File: src/rtl/credit_bank_if.sv
// Credit bank control/status bundle: the arbiter side drives grants, bids and
// overrides; the bank returns balances and status flags.
interface credit_bank_if #(
    parameter int unsigned N_CH  = 4,
    parameter int unsigned BAL_W = 10,
    parameter int unsigned BID_W = 4
);
    localparam int unsigned CH_W = (N_CH > 1) ? $clog2(N_CH) : 1;

    logic                    en;
    logic [N_CH-1:0]         grant;
    logic [N_CH*BID_W-1:0]   bid;
    logic                    refill_mode;
    logic                    ld_valid;
    logic [CH_W-1:0]         ld_ch;
    logic [BAL_W-1:0]        ld_val;
    logic [N_CH*BAL_W-1:0]   balance;
    logic [N_CH-1:0]         exhausted;
    logic                    refill_tick;

    modport master (
        output en, grant, bid, refill_mode, ld_valid, ld_ch, ld_val,
        input  balance, exhausted, refill_tick
    );

    modport slave (
        input  en, grant, bid, refill_mode, ld_valid, ld_ch, ld_val,
        output balance, exhausted, refill_tick
    );
endinterface

File: src/rtl/credit_bank.sv
// Per-requester credit tracker for the weighted round-robin arbiter: debits on
// grant, periodic replenish, software override, floor/exhausted flagging.
module credit_bank #(
    parameter int unsigned N_CH     = 4,
    parameter int unsigned BAL_W    = 10,
    parameter int unsigned BID_W    = 4,
    parameter int unsigned INIT_BAL = 750,
    parameter int unsigned REFILL   = 750,
    parameter int unsigned CAP      = 900,
    parameter int unsigned FLOOR    = 1,
    parameter int unsigned PERIOD   = 401
) (
    input  logic           clk,
    input  logic           rst,
    credit_bank_if.slave   bus
);
    localparam int unsigned CH_W  = (N_CH > 1) ? $clog2(N_CH) : 1;
    localparam int unsigned CNT_W = $clog2(PERIOD);
    localparam int unsigned EXT_W = BAL_W + 1;

    localparam logic [EXT_W-1:0] FLOOR_X  = EXT_W'(FLOOR);
    localparam logic [EXT_W-1:0] CAP_X    = EXT_W'(CAP);
    localparam logic [EXT_W-1:0] INIT_X   = EXT_W'(INIT_BAL);
    localparam logic [EXT_W-1:0] REFILL_X = EXT_W'(REFILL);
    localparam logic [BAL_W-1:0] INIT_B   = BAL_W'(INIT_BAL);
    localparam logic [BAL_W-1:0] FLOOR_B  = BAL_W'(FLOOR);
    localparam logic [CNT_W-1:0] CNT_LAST = CNT_W'(PERIOD - 1);

    logic [CNT_W-1:0] cnt_q;
    logic [CNT_W-1:0] cnt_d;
    logic             tick_c;
    logic [EXT_W-1:0] ld_ext_c;
    logic [EXT_W-1:0] ld_clamp_c;

    assign tick_c          = bus.en & (cnt_q == CNT_LAST);
    assign bus.refill_tick = tick_c;

    // Replenish period counter, frozen while disabled
    always_comb begin
        cnt_d = cnt_q;
        if (bus.en) begin
            cnt_d = (cnt_q == CNT_LAST) ? '0 : cnt_q + CNT_W'(1);
        end
    end

    always_ff @(posedge clk or negedge rst) begin
        if (!rst) begin
            cnt_q <= '0;
        end else begin
            cnt_q <= cnt_d;
        end
    end

    // Override value clamped into the legal balance range
    assign ld_ext_c = {1'b0, bus.ld_val};
    always_comb begin
        ld_clamp_c = ld_ext_c;
        if (ld_ext_c < FLOOR_X) begin
            ld_clamp_c = FLOOR_X;
        end else if (ld_ext_c > CAP_X) begin
            ld_clamp_c = CAP_X;
        end
    end

    for (genvar i = 0; i < N_CH; i++) begin : g_ch
        logic [BAL_W-1:0] bal_q;
        logic [BAL_W-1:0] bal_d;
        logic [EXT_W-1:0] bal_x;
        logic [EXT_W-1:0] bid_x;
        logic [EXT_W-1:0] deb_x;
        logic [EXT_W-1:0] sum_x;
        logic [EXT_W-1:0] ref_x;

        assign bal_x = {1'b0, bal_q};
        assign bid_x = EXT_W'(bus.bid[i*BID_W +: BID_W]);

        // Debit first, then refill on the same edge so no credit is lost
        always_comb begin
            deb_x = bal_x;
            if (bus.grant[i]) begin
                deb_x = (bal_x >= bid_x + FLOOR_X) ? bal_x - bid_x : FLOOR_X;
            end
            sum_x = deb_x + REFILL_X;
            ref_x = bus.refill_mode ? INIT_X : ((sum_x > CAP_X) ? CAP_X : sum_x);

            bal_d = bal_q;
            if (bus.ld_valid && (bus.ld_ch == CH_W'(i))) begin
                bal_d = BAL_W'(ld_clamp_c);
            end else if (bus.en) begin
                bal_d = tick_c ? BAL_W'(ref_x) : BAL_W'(deb_x);
            end
        end

        always_ff @(posedge clk or negedge rst) begin
            if (!rst) begin
                bal_q <= INIT_B;
            end else begin
                bal_q <= bal_d;
            end
        end

        assign bus.balance[i*BAL_W +: BAL_W] = bal_q;
        assign bus.exhausted[i]              = (bal_q == FLOOR_B);
    end
endmodule

File: src/flat_wrapper.sv
// flat-port wrapper written by rule: the top's interface ports become plain ports
module credit_bank_flat 
#(
    parameter int unsigned N_CH     = 4,
    parameter int unsigned BAL_W    = 10,
    parameter int unsigned BID_W    = 4,
    parameter int unsigned INIT_BAL = 750,
    parameter int unsigned REFILL   = 750,
    parameter int unsigned CAP      = 900,
    parameter int unsigned FLOOR    = 1,
    parameter int unsigned PERIOD   = 401
)
  (clk, rst, bus_en, bus_grant, bus_bid, bus_refill_mode, bus_ld_valid, bus_ld_ch, bus_ld_val, bus_balance, bus_exhausted, bus_refill_tick);
  credit_bank_if #(.N_CH(N_CH), .BAL_W(BAL_W), .BID_W(BID_W)) bus_i ();
  input  logic clk;
  input  logic rst;
  input wire logic [$bits(bus_i.en)-1:0] bus_en;
  input wire logic [$bits(bus_i.grant)-1:0] bus_grant;
  input wire logic [$bits(bus_i.bid)-1:0] bus_bid;
  input wire logic [$bits(bus_i.refill_mode)-1:0] bus_refill_mode;
  input wire logic [$bits(bus_i.ld_valid)-1:0] bus_ld_valid;
  input wire logic [$bits(bus_i.ld_ch)-1:0] bus_ld_ch;
  input wire logic [$bits(bus_i.ld_val)-1:0] bus_ld_val;
  output wire logic [$bits(bus_i.balance)-1:0] bus_balance;
  output wire logic [$bits(bus_i.exhausted)-1:0] bus_exhausted;
  output wire logic [$bits(bus_i.refill_tick)-1:0] bus_refill_tick;
  assign bus_i.en = bus_en;
  assign bus_i.grant = bus_grant;
  assign bus_i.bid = bus_bid;
  assign bus_i.refill_mode = bus_refill_mode;
  assign bus_i.ld_valid = bus_ld_valid;
  assign bus_i.ld_ch = bus_ld_ch;
  assign bus_i.ld_val = bus_ld_val;
  assign bus_balance = bus_i.balance;
  assign bus_exhausted = bus_i.exhausted;
  assign bus_refill_tick = bus_i.refill_tick;
  credit_bank #(.N_CH(N_CH), .BAL_W(BAL_W), .BID_W(BID_W), .INIT_BAL(INIT_BAL), .REFILL(REFILL), .CAP(CAP), .FLOOR(FLOOR), .PERIOD(PERIOD)) u_core (.clk(clk), .rst(rst), .bus(bus_i));
endmodule
File: config.mk
export PLATFORM = asap7
export DESIGN_NAME = credit_bank_flat
export DESIGN_NICKNAME = d
export VERILOG_FILES = /design/src/rtl/credit_bank_if.sv /design/src/rtl/credit_bank.sv /design/src/flat_wrapper.sv
export SDC_FILE = /design/constraint.sdc
export NUM_CORES = 1
export LEC_CHECK = 0
export CORE_UTILIZATION = 60
export CORNER = TC
export DETAILED_ROUTE_END_ITERATION = 12
export DONT_BUFFER_PORTS = 1
export PLACE_DENSITY_LB_ADDON = 0.12
export SYNTH_ARGS = -nofsm -noshare
export SYNTH_HDL_FRONTEND = slang
export SYNTH_SLANG_ARGS = --single-unit
File: constraint.sdc
# times in ps, capacitances in fF
create_clock -name clk -period 540 [get_ports clk]
set_clock_uncertainty 5 [all_clocks]
set_input_delay 54 -clock clk [delete_from_list [all_inputs] [get_ports clk]]
set_output_delay 54 -clock clk [all_outputs]
set_load 3 [all_outputs]
==> metrics.md, run 1 <==
| Metric | Value |
|---|---|
| Outcome | `finished clean` |
| Worst hold path class | `in -> reg` |
| Yosys synthesis warning count | `1` |
| Yosys top cell by area | `DFFASRHQNx1` |
| Final critical-path setup slack | `between 15 and 20 ps` |
| Most common cell after layout, fill and taps aside | `INVx1` |
| Synth-to-layout area growth | `5.24%` |
| Ys flop type | `DFFASRHQNx1` |
| Fin crit period | `521 ps` |
| Critical Path Sink Type | `register` |
| Inserted Diodes | `0` |
| First-pass GRT wire length | `between 3000 and 4000 um` |
| Register area share after synthesis | `22.4%` |
| Final wirelength | `around 2000 um` |
| GRT overflow | `0` |
| Hold Violations, Final | `0` |
| Fmax | `1.92 GHz` |
| CTS max path bufs | `2` |
| Logic pwr share | `between 60% and 70%` |
| Area of the multi-input gates | `approximately 58 um2` |
| Die footprint | `between 150 and 200 um2` |
| Core box area | `136 um2` |
| Number of max-cap violations | `0` |
| Cells after Synth | `about 690` |
| Commonest non-fill, non-tap cells in the layout | `INVx1, AO21x1, OA21x2` |
| Slew Limit Fails | `0` |
| WP data required | `579 ps` |
| Clock sinks | `slightly below 50` |
| WL/cell | `2.44 um` |
| Period utilization | `a little over nine tenths` |
| Die X | `roughly 14 um` |
| # IOs | `just over 80` |
| Area share of the largest cell type after synthesis | `between 20% and 30%` |
| Share of post-route cells with drive strength above 1 | `32.7%` |
| Initial drt markers | `156` |
| Clock insertion delay at the later pin of the skew report | `60 ps` |
| # fillers | `770` |
| Sw frac | `between 40 and 50%` |
| Hold_buf cts | `6` |
| # DRC | `0` |
| TNS Setup | `0 ps` |
| Final layout net count | `~780` |
| Peak supply drop | `about 0.0032 V` |
| Register area | `about 19 um2` |
| CTS Buf Count | `5` |
| Via density per instance | `about 8.3` |
| PD cells | `about 8500 nW/um2` |
| Relative slew slack | `between 30% and 40%` |
| WS Path Type | `reg -> reg` |
| Tot GR Track Use | `about an eighth` |
| Flop pwr share | `27.4%` |
| #FFs+latches synth | `between 40 and 50` |
| Wl on M2 | `about 700 um` |
| Unique masters post-synth | `48` |
| Placed wire-length estimate | `~1500 um` |
| Worst slew pin tran | `201 ps` |
| Ys async rst share | `100%` |
| Initial Util | `60.9%` |
| Largest net degree at the start of global routing | `50` |
| RD Place Congestion | `about 0.56` |
| Clock network fraction of total power | `around a tenth` |
| Root Buffer | `BUFx4` |
| Cell internal pwr | `0.000408 W` |
| Core Util, Final | `between 60 and 70%` |
| Row cnt | `43` |
| Worst path max stage delay | `roughly 67 ps` |
| Lkg Pwr | `a little over 60 nW` |
| Dpl ws | `26.8 ps` |
| Post-CTS setup buffers | `0` |
| Die height | `approximately 14 um` |
| CTS tree | `done` |
| Crit start category | `register` |
| Cell chain of the critical path | `AND2x2 > FAx1 > INVx1 > FAx1 > AND2x2 > OA211x2 > AOI221x1 > AO211x2 > AND5x1 > AND5x1 > OR3x2 > AO21x1 > AO221x1` |
| Psw | `approximately 0.00033 W` |
| M3 wire len | `984 um` |
| Arr. time, crit path | `~560 ps` |
| # H-tree levels | `2` |
| Largest cells by area after synthesis | `DFFASRHQNx1, OA21x2, AO21x1` |
| M4 wire length | `between 200 and 300 um` |
| RSZ-0062 raised after global routing | `false` |
| Final setup violation count | `0` |
| Post-Syn Area | `around 83 um2` |
| Drt pass-1 iters | `4` |
| Via count | `around 6800` |
| Clock transition at path regs | `30 ps` |
| Antenna Nets Post-Route | `0` |
| Crit Path Max Fanout | `6` |
| Port Buffers | `0` |
| Number of global-route vias before repair | `5949` |
| Mapped Avg Cell Area | `about 0.12 um2` |
| CP max-delay cell | `FAx1` |
[metal layers]
metal | vias up | share of wire, % | track usage [%]
M1 | 2456 | - | -
M3 | 547 | 49 | 25.9
M6 | 0 | 0 | 0
M4 | 56 | 13 | 4.20
M2 | 3730 | 34 | 28.0
M5 | 0 | 3.1 | 2.83
M7 | - | 0 | 0
[flip-flops by register name, summed over array words and instances, names as in the netlist]
signal             cells
u_core.cnt_q           9
u_core.g_ch.bal_q     40
[through the flow]
step,cells,hold WS (ps),total power (W),area (um2)
after CTS,818,3.03,0.000736,87.2
after global routing,818,1.84,0.000763,87.2
after detailed placement,804,28.4,0.000660,85.7
after global placement,804,27.9,0.000654,85.7
after floorplan,739,22.3,0.000620,85.0
final,818,5.40,0.000738,87.2
[cell families after synthesis]
family / Yosys count / share of synthesized area, %
XOR/XNOR: 37 / 7.16
buffers and inverters: 124 / 8.09
other: 1 / 0.0528
flip-flops: 49 / 22.4
AND/OR/NAND/NOR: 234 / 26.4
adder cells (fa/ha/maj): 16 / 3.24
AO/OA/AOI/OAI: 230 / 32.7
[cell type report]
| type | count | area share (%) |
|---|---|---|
| flip-flops and latches | 49 | 21.3 |
| repair buffers | 14 | 1.42 |
| inverters | 95 | 4.81 |
| clock inverters | 1 | 0.100 |
| multi-input cells | 517 | 66.0 |
| tie cells | 49 | 2.46 |
| clock buffers | 7 | 1.05 |
| well taps | 86 | 2.87 |
[worst paths after layout]
check	to	cells after the start	slack [ps]	startpoint
setup / recovery	u_core.g_ch[2].bal_q[4]	13	19	u_core.g_ch[2].bal_q[0]
hold / removal	u_core.g_ch[0].bal_q[7]	2	5	bus_ld_val[7]
setup reg to reg	u_core.g_ch[2].bal_q[4]	13	19	u_core.g_ch[2].bal_q[0]
hold reg to reg	u_core.cnt_q[4]	2	69	u_core.cnt_q[4]
max in group asynchronous	u_core.g_ch[0].bal_q[9]	2	454	rst
min in group asynchronous	u_core.g_ch[2].bal_q[0]	2	6	rst
[worst max-delay path: cells and delay by family (launching register included)]
family / cells / cell delay [ps]
flip-flops: 1 / 66
AND/OR/NAND/NOR: 5 / 174
buffers and inverters: 1 / 17
AO/OA/AOI/OAI: 5 / 154
adder cells (fa/ha/maj): 2 / 87
[power by group through the flow]
| stage | combinational (W) | sequential [W] | clock [W] |
|---|---|---|---|
| after floorplan | 0.000428 | 0.000192 | 0 |
| after global placement | 0.000450 | 0.000204 | 0 |
| after detailed placement | 0.000455 | 0.000205 | 0 |
| after CTS | 0.000461 | 0.000202 | 0.0000725 |
| after global routing | 0.000482 | 0.000205 | 0.0000752 |
| final | 0.000464 | 0.000202 | 0.0000718 |
[synthesized netlist by cell type (7+ instances only)]
cell type and n:
INVx1 92, AO21x1 60, OA21x2 60, DFFASRHQNx1 49, NAND2x1 49, AND2x2 36
AND3x1 35, OR3x1 35, XNOR2x2 29, BUFx2 19, OR2x2 19, NOR2x1 18
OA211x2 18, AND4x1 15, AOI21x1 14, OAI21x1 13, AO221x1 12, OA22x2 10
FAx1 8, MAJx2 8, XOR2x2 8, AND5x1 7
No activity file was read; power rests on OpenSTA's default activity.
==> inputs of run 2 (changes only) <==
--- a/config.mk
+++ b/config.mk
@@ -5,8 +5,10 @@
 export SDC_FILE = /design/constraint.sdc
 export NUM_CORES = 1
 export LEC_CHECK = 0
+export ABC_AREA = 1
 export CORE_UTILIZATION = 60
 export CORNER = TC
+export CTS_CLUSTER_SIZE = 40
 export DETAILED_ROUTE_END_ITERATION = 12
 export DONT_BUFFER_PORTS = 1
 export PLACE_DENSITY_LB_ADDON = 0.12
==> metrics.md, run 2 <==
| Metric | Value |
|---|---|
| PD cells | `around 11000 nW/um2` |
| Clock transition at path regs | `between 30 and 40 ps` |
| Largest cells by area after synthesis | `DFFASRHQNx1, NAND2x1, OAI21x1` |
| CTS max path bufs | `2` |
| Area of the multi-input gates | `between 60 and 70 um2` |
| Share of post-route cells with drive strength above 1 | `between 10% and 20%` |
| Die footprint | `205 um2` |
| Cells after Synth | `about 820` |
| Worst r2r src | `u_core.g_ch[0].bal_q[1]` |
| Post-Syn Area | `just over 90 um2` |
| Biggest register | `u_core.g_ch.bal_q` |
| Period utilization | `between 90% and 100%` |
| Clock insertion delay at the later pin of the skew report | `just over 60 ps` |
| Die X | `14.3 um` |
| Hold Violations, Final | `0` |
| Unique masters post-synth | `35` |
| Arr. time, crit path | `545 ps` |
| TNS Setup | `0 ps` |
| Relative slew slack | `between 50% and 60%` |
| Final critical-path setup slack | `about 37 ps` |
| Count leader, synth | `INVx1` |
| M2 usage in global routing | `approximately 27%` |
| M4 wire length | `about 260 um` |
| Max FFs per register | `40` |
| Synth-to-layout area growth | `5.18%` |
| Fmax | `between 1.5 and 2 GHz` |
| CP Capture Point | `u_core.g_ch[0].bal_q[0]` |
| Lkg Pwr | `64.2 nW` |
| Reg2Reg Setup Slack | `approximately 37 ps` |
| Global routing M4 resource utilization | `roughly 3.8%` |
| Critical Path Start | `u_core.g_ch[0].bal_q[1]` |
| # IOs | `82` |
| Mapped Avg Cell Area | `approximately 0.11 um2` |
| Worst slew pin tran | `about 130 ps` |
| Largest net degree at the start of global routing | `50` |
| WS Path Type | `reg -> reg` |
| Critical Path Sink Type | `register` |
| Number of global-route vias before repair | `~6600` |
| Final setup violation count | `0` |
| Yosys synthesis warning count | `1` |
| Yosys top cell by area | `DFFASRHQNx1` |
| Clock sinks | `49` |
| Initial Util | `between 60% and 70%` |
| Top Registers | `u_core.g_ch.bal_q x40, u_core.cnt_q x9` |
| WP data required | `around 600 ps` |
| Final wirelength | `2070 um` |
| Global route hottest layer | `M2` |
| Most common cell after layout, fill and taps aside | `INVx1` |
| Number of max-cap violations | `0` |
| Slew Limit Fails | `0` |
| Die height | `~14 um` |
| Tot GR Track Use | `around an eighth` |
| Initial drt markers | `around 110` |
| Dpl ws | `41.5 ps` |
| Via density per instance | `approximately 7.5` |
| Commonest non-fill, non-tap cells in the layout | `INVx1, NAND2x1, NOR2x1` |
| First-pass GRT wire length | `about 3300 um` |
| # H-tree levels | `2` |
| Row cnt | `between 40 and 50` |
| Routing usage on M3 | `between 20% and 30%` |
| GRT overflow | `0` |
| Register area | `18.6 um2` |
| Core box area | `149 um2` |
| Top post-synthesis cells by count | `INVx1, NAND2x1, NOR2x1` |
| # DRC | `0` |
| Ys async rst share | `100%` |
| R2r worst-path depth | `16` |
| RD Place Congestion | `0.593` |
| Inserted Diodes | `0` |
| WL/cell | `2.16 um` |
| Outcome | `finished clean` |
| CTS Buf Count | `5` |
| M3 wire len | `~1000 um` |
| Worst hold path class | `in -> async` |
| Port Buffers | `0` |
| Peak supply drop | `~0.0028 V` |
| Antenna Nets Post-Route | `0` |
| Crit Path Max Fanout | `5` |
| Drt pass-1 iters | `4` |
| #FFs+latches synth | `between 40 and 50` |
| Area share of the largest cell type after synthesis | `between 20% and 30%` |
| Via count | `7153` |
| Wl on M2 | `slightly above 700 um` |
| Worst r2r dst | `u_core.g_ch[0].bal_q[0]` |
| Placed wire-length estimate | `between 1500 and 2000 um` |
| Root Buffer | `BUFx4` |
| Ys flop type | `DFFASRHQNx1` |
| CTS tree | `done` |
| # fillers | `~860` |
| Register area share after synthesis | `20.4%` |
| Fin crit period | `503 ps` |
| Crit start category | `register` |
| RSZ-0062 raised after global routing | `false` |
| Final layout net count | `a little over 900` |
[run 2: area by class of cell]
cell class / count / share of cell area, %
clock inverters: 3 / 0.274
clock buffers: 5 / 0.532
flip-flops and latches: 49 / 19.4
repair buffers: 10 / 0.928
inverters: 157 / 7.57
well taps: 90 / 2.74
tie cells: 49 / 2.24
multi-input cells: 596 / 66.3
[run 2: repair_timing]
action,CTS,global route
setup buffers,0,0
hold endpoints to repair,54,0
hold buffers,6,0
[run 2: cells by family (layout without fill, tap and decap cells)]
group	after synthesis	in the layout	synth area share (%)
adders and majority gates	8	8	1.79
and+or+nand+nor	303	303	32.0
AOI/OAI and AO/OA	252	252	30.2
DFF	49	49	20.4
other	1	49	0.0480
buffers and inverters	177	175	9.79
xor gates and xnor gates	33	33	5.81
[run 2: critical path: stages, from the launching register on]
cell and delay (ps):
DFFASRHQNx1 77, INVx2 28, FAx1 36, FAx1 43
NAND2x1 38, AND3x1 39, AND2x2 28, XOR2x2 28
NAND2x1 26, INVx3 20, NAND3x1 23, NAND2x1 13
NAND2x1 16, OAI21x1 21, OAI21x1 20, NAND2x1 12
AOI21x1 12
[run 2: how the worst min path moves through the flow]
stage	end	start
global placement	u_core.g_ch[1].bal_q[5]	rst
global route	u_core.g_ch[2].bal_q[8]	bus_ld_val[8]
detailed placement	u_core.g_ch[1].bal_q[5]	rst
finish	u_core.cnt_q[0]	rst
floorplan	u_core.g_ch[0].bal_q[1]	rst
CTS	u_core.g_ch[2].bal_q[8]	bus_ld_val[8]
[run 2: metal layers]
layer,up-vias,part of all wire (%)
M1,2692,-
M4,58,12
M3,493,50
M5,0,2.7
M2,3910,35
M6,0,0
M7,-,0
[run 2: through the flow]
step / instance area, um2 / cells / utilization [%] / power [W] / hold WS, ps
after detailed placement: 94.6 / 945 / 63.5 / 0.00103 / 26.5
final: 95.9 / 959 / 64.4 / 0.00110 / 2.66
after global placement: 94.6 / 945 / 63.5 / 0.00102 / 28.5
after floorplan: 93.2 / 871 / - / 0.000966 / 22.3
after global routing: 95.9 / 959 / 64.4 / 0.00114 / 0.415
after CTS: 95.9 / 959 / 64.4 / 0.00110 / 1.87
[run 2: power by group]
group	leakage (nW)	switching [W]	internal (W)	total [W]
combinational	54.9	0.000511	0.000321	0.000833
clock	0.904	0.0000400	0.0000198	0.0000598
sequential	8.32	0.0000506	0.000157	0.000207
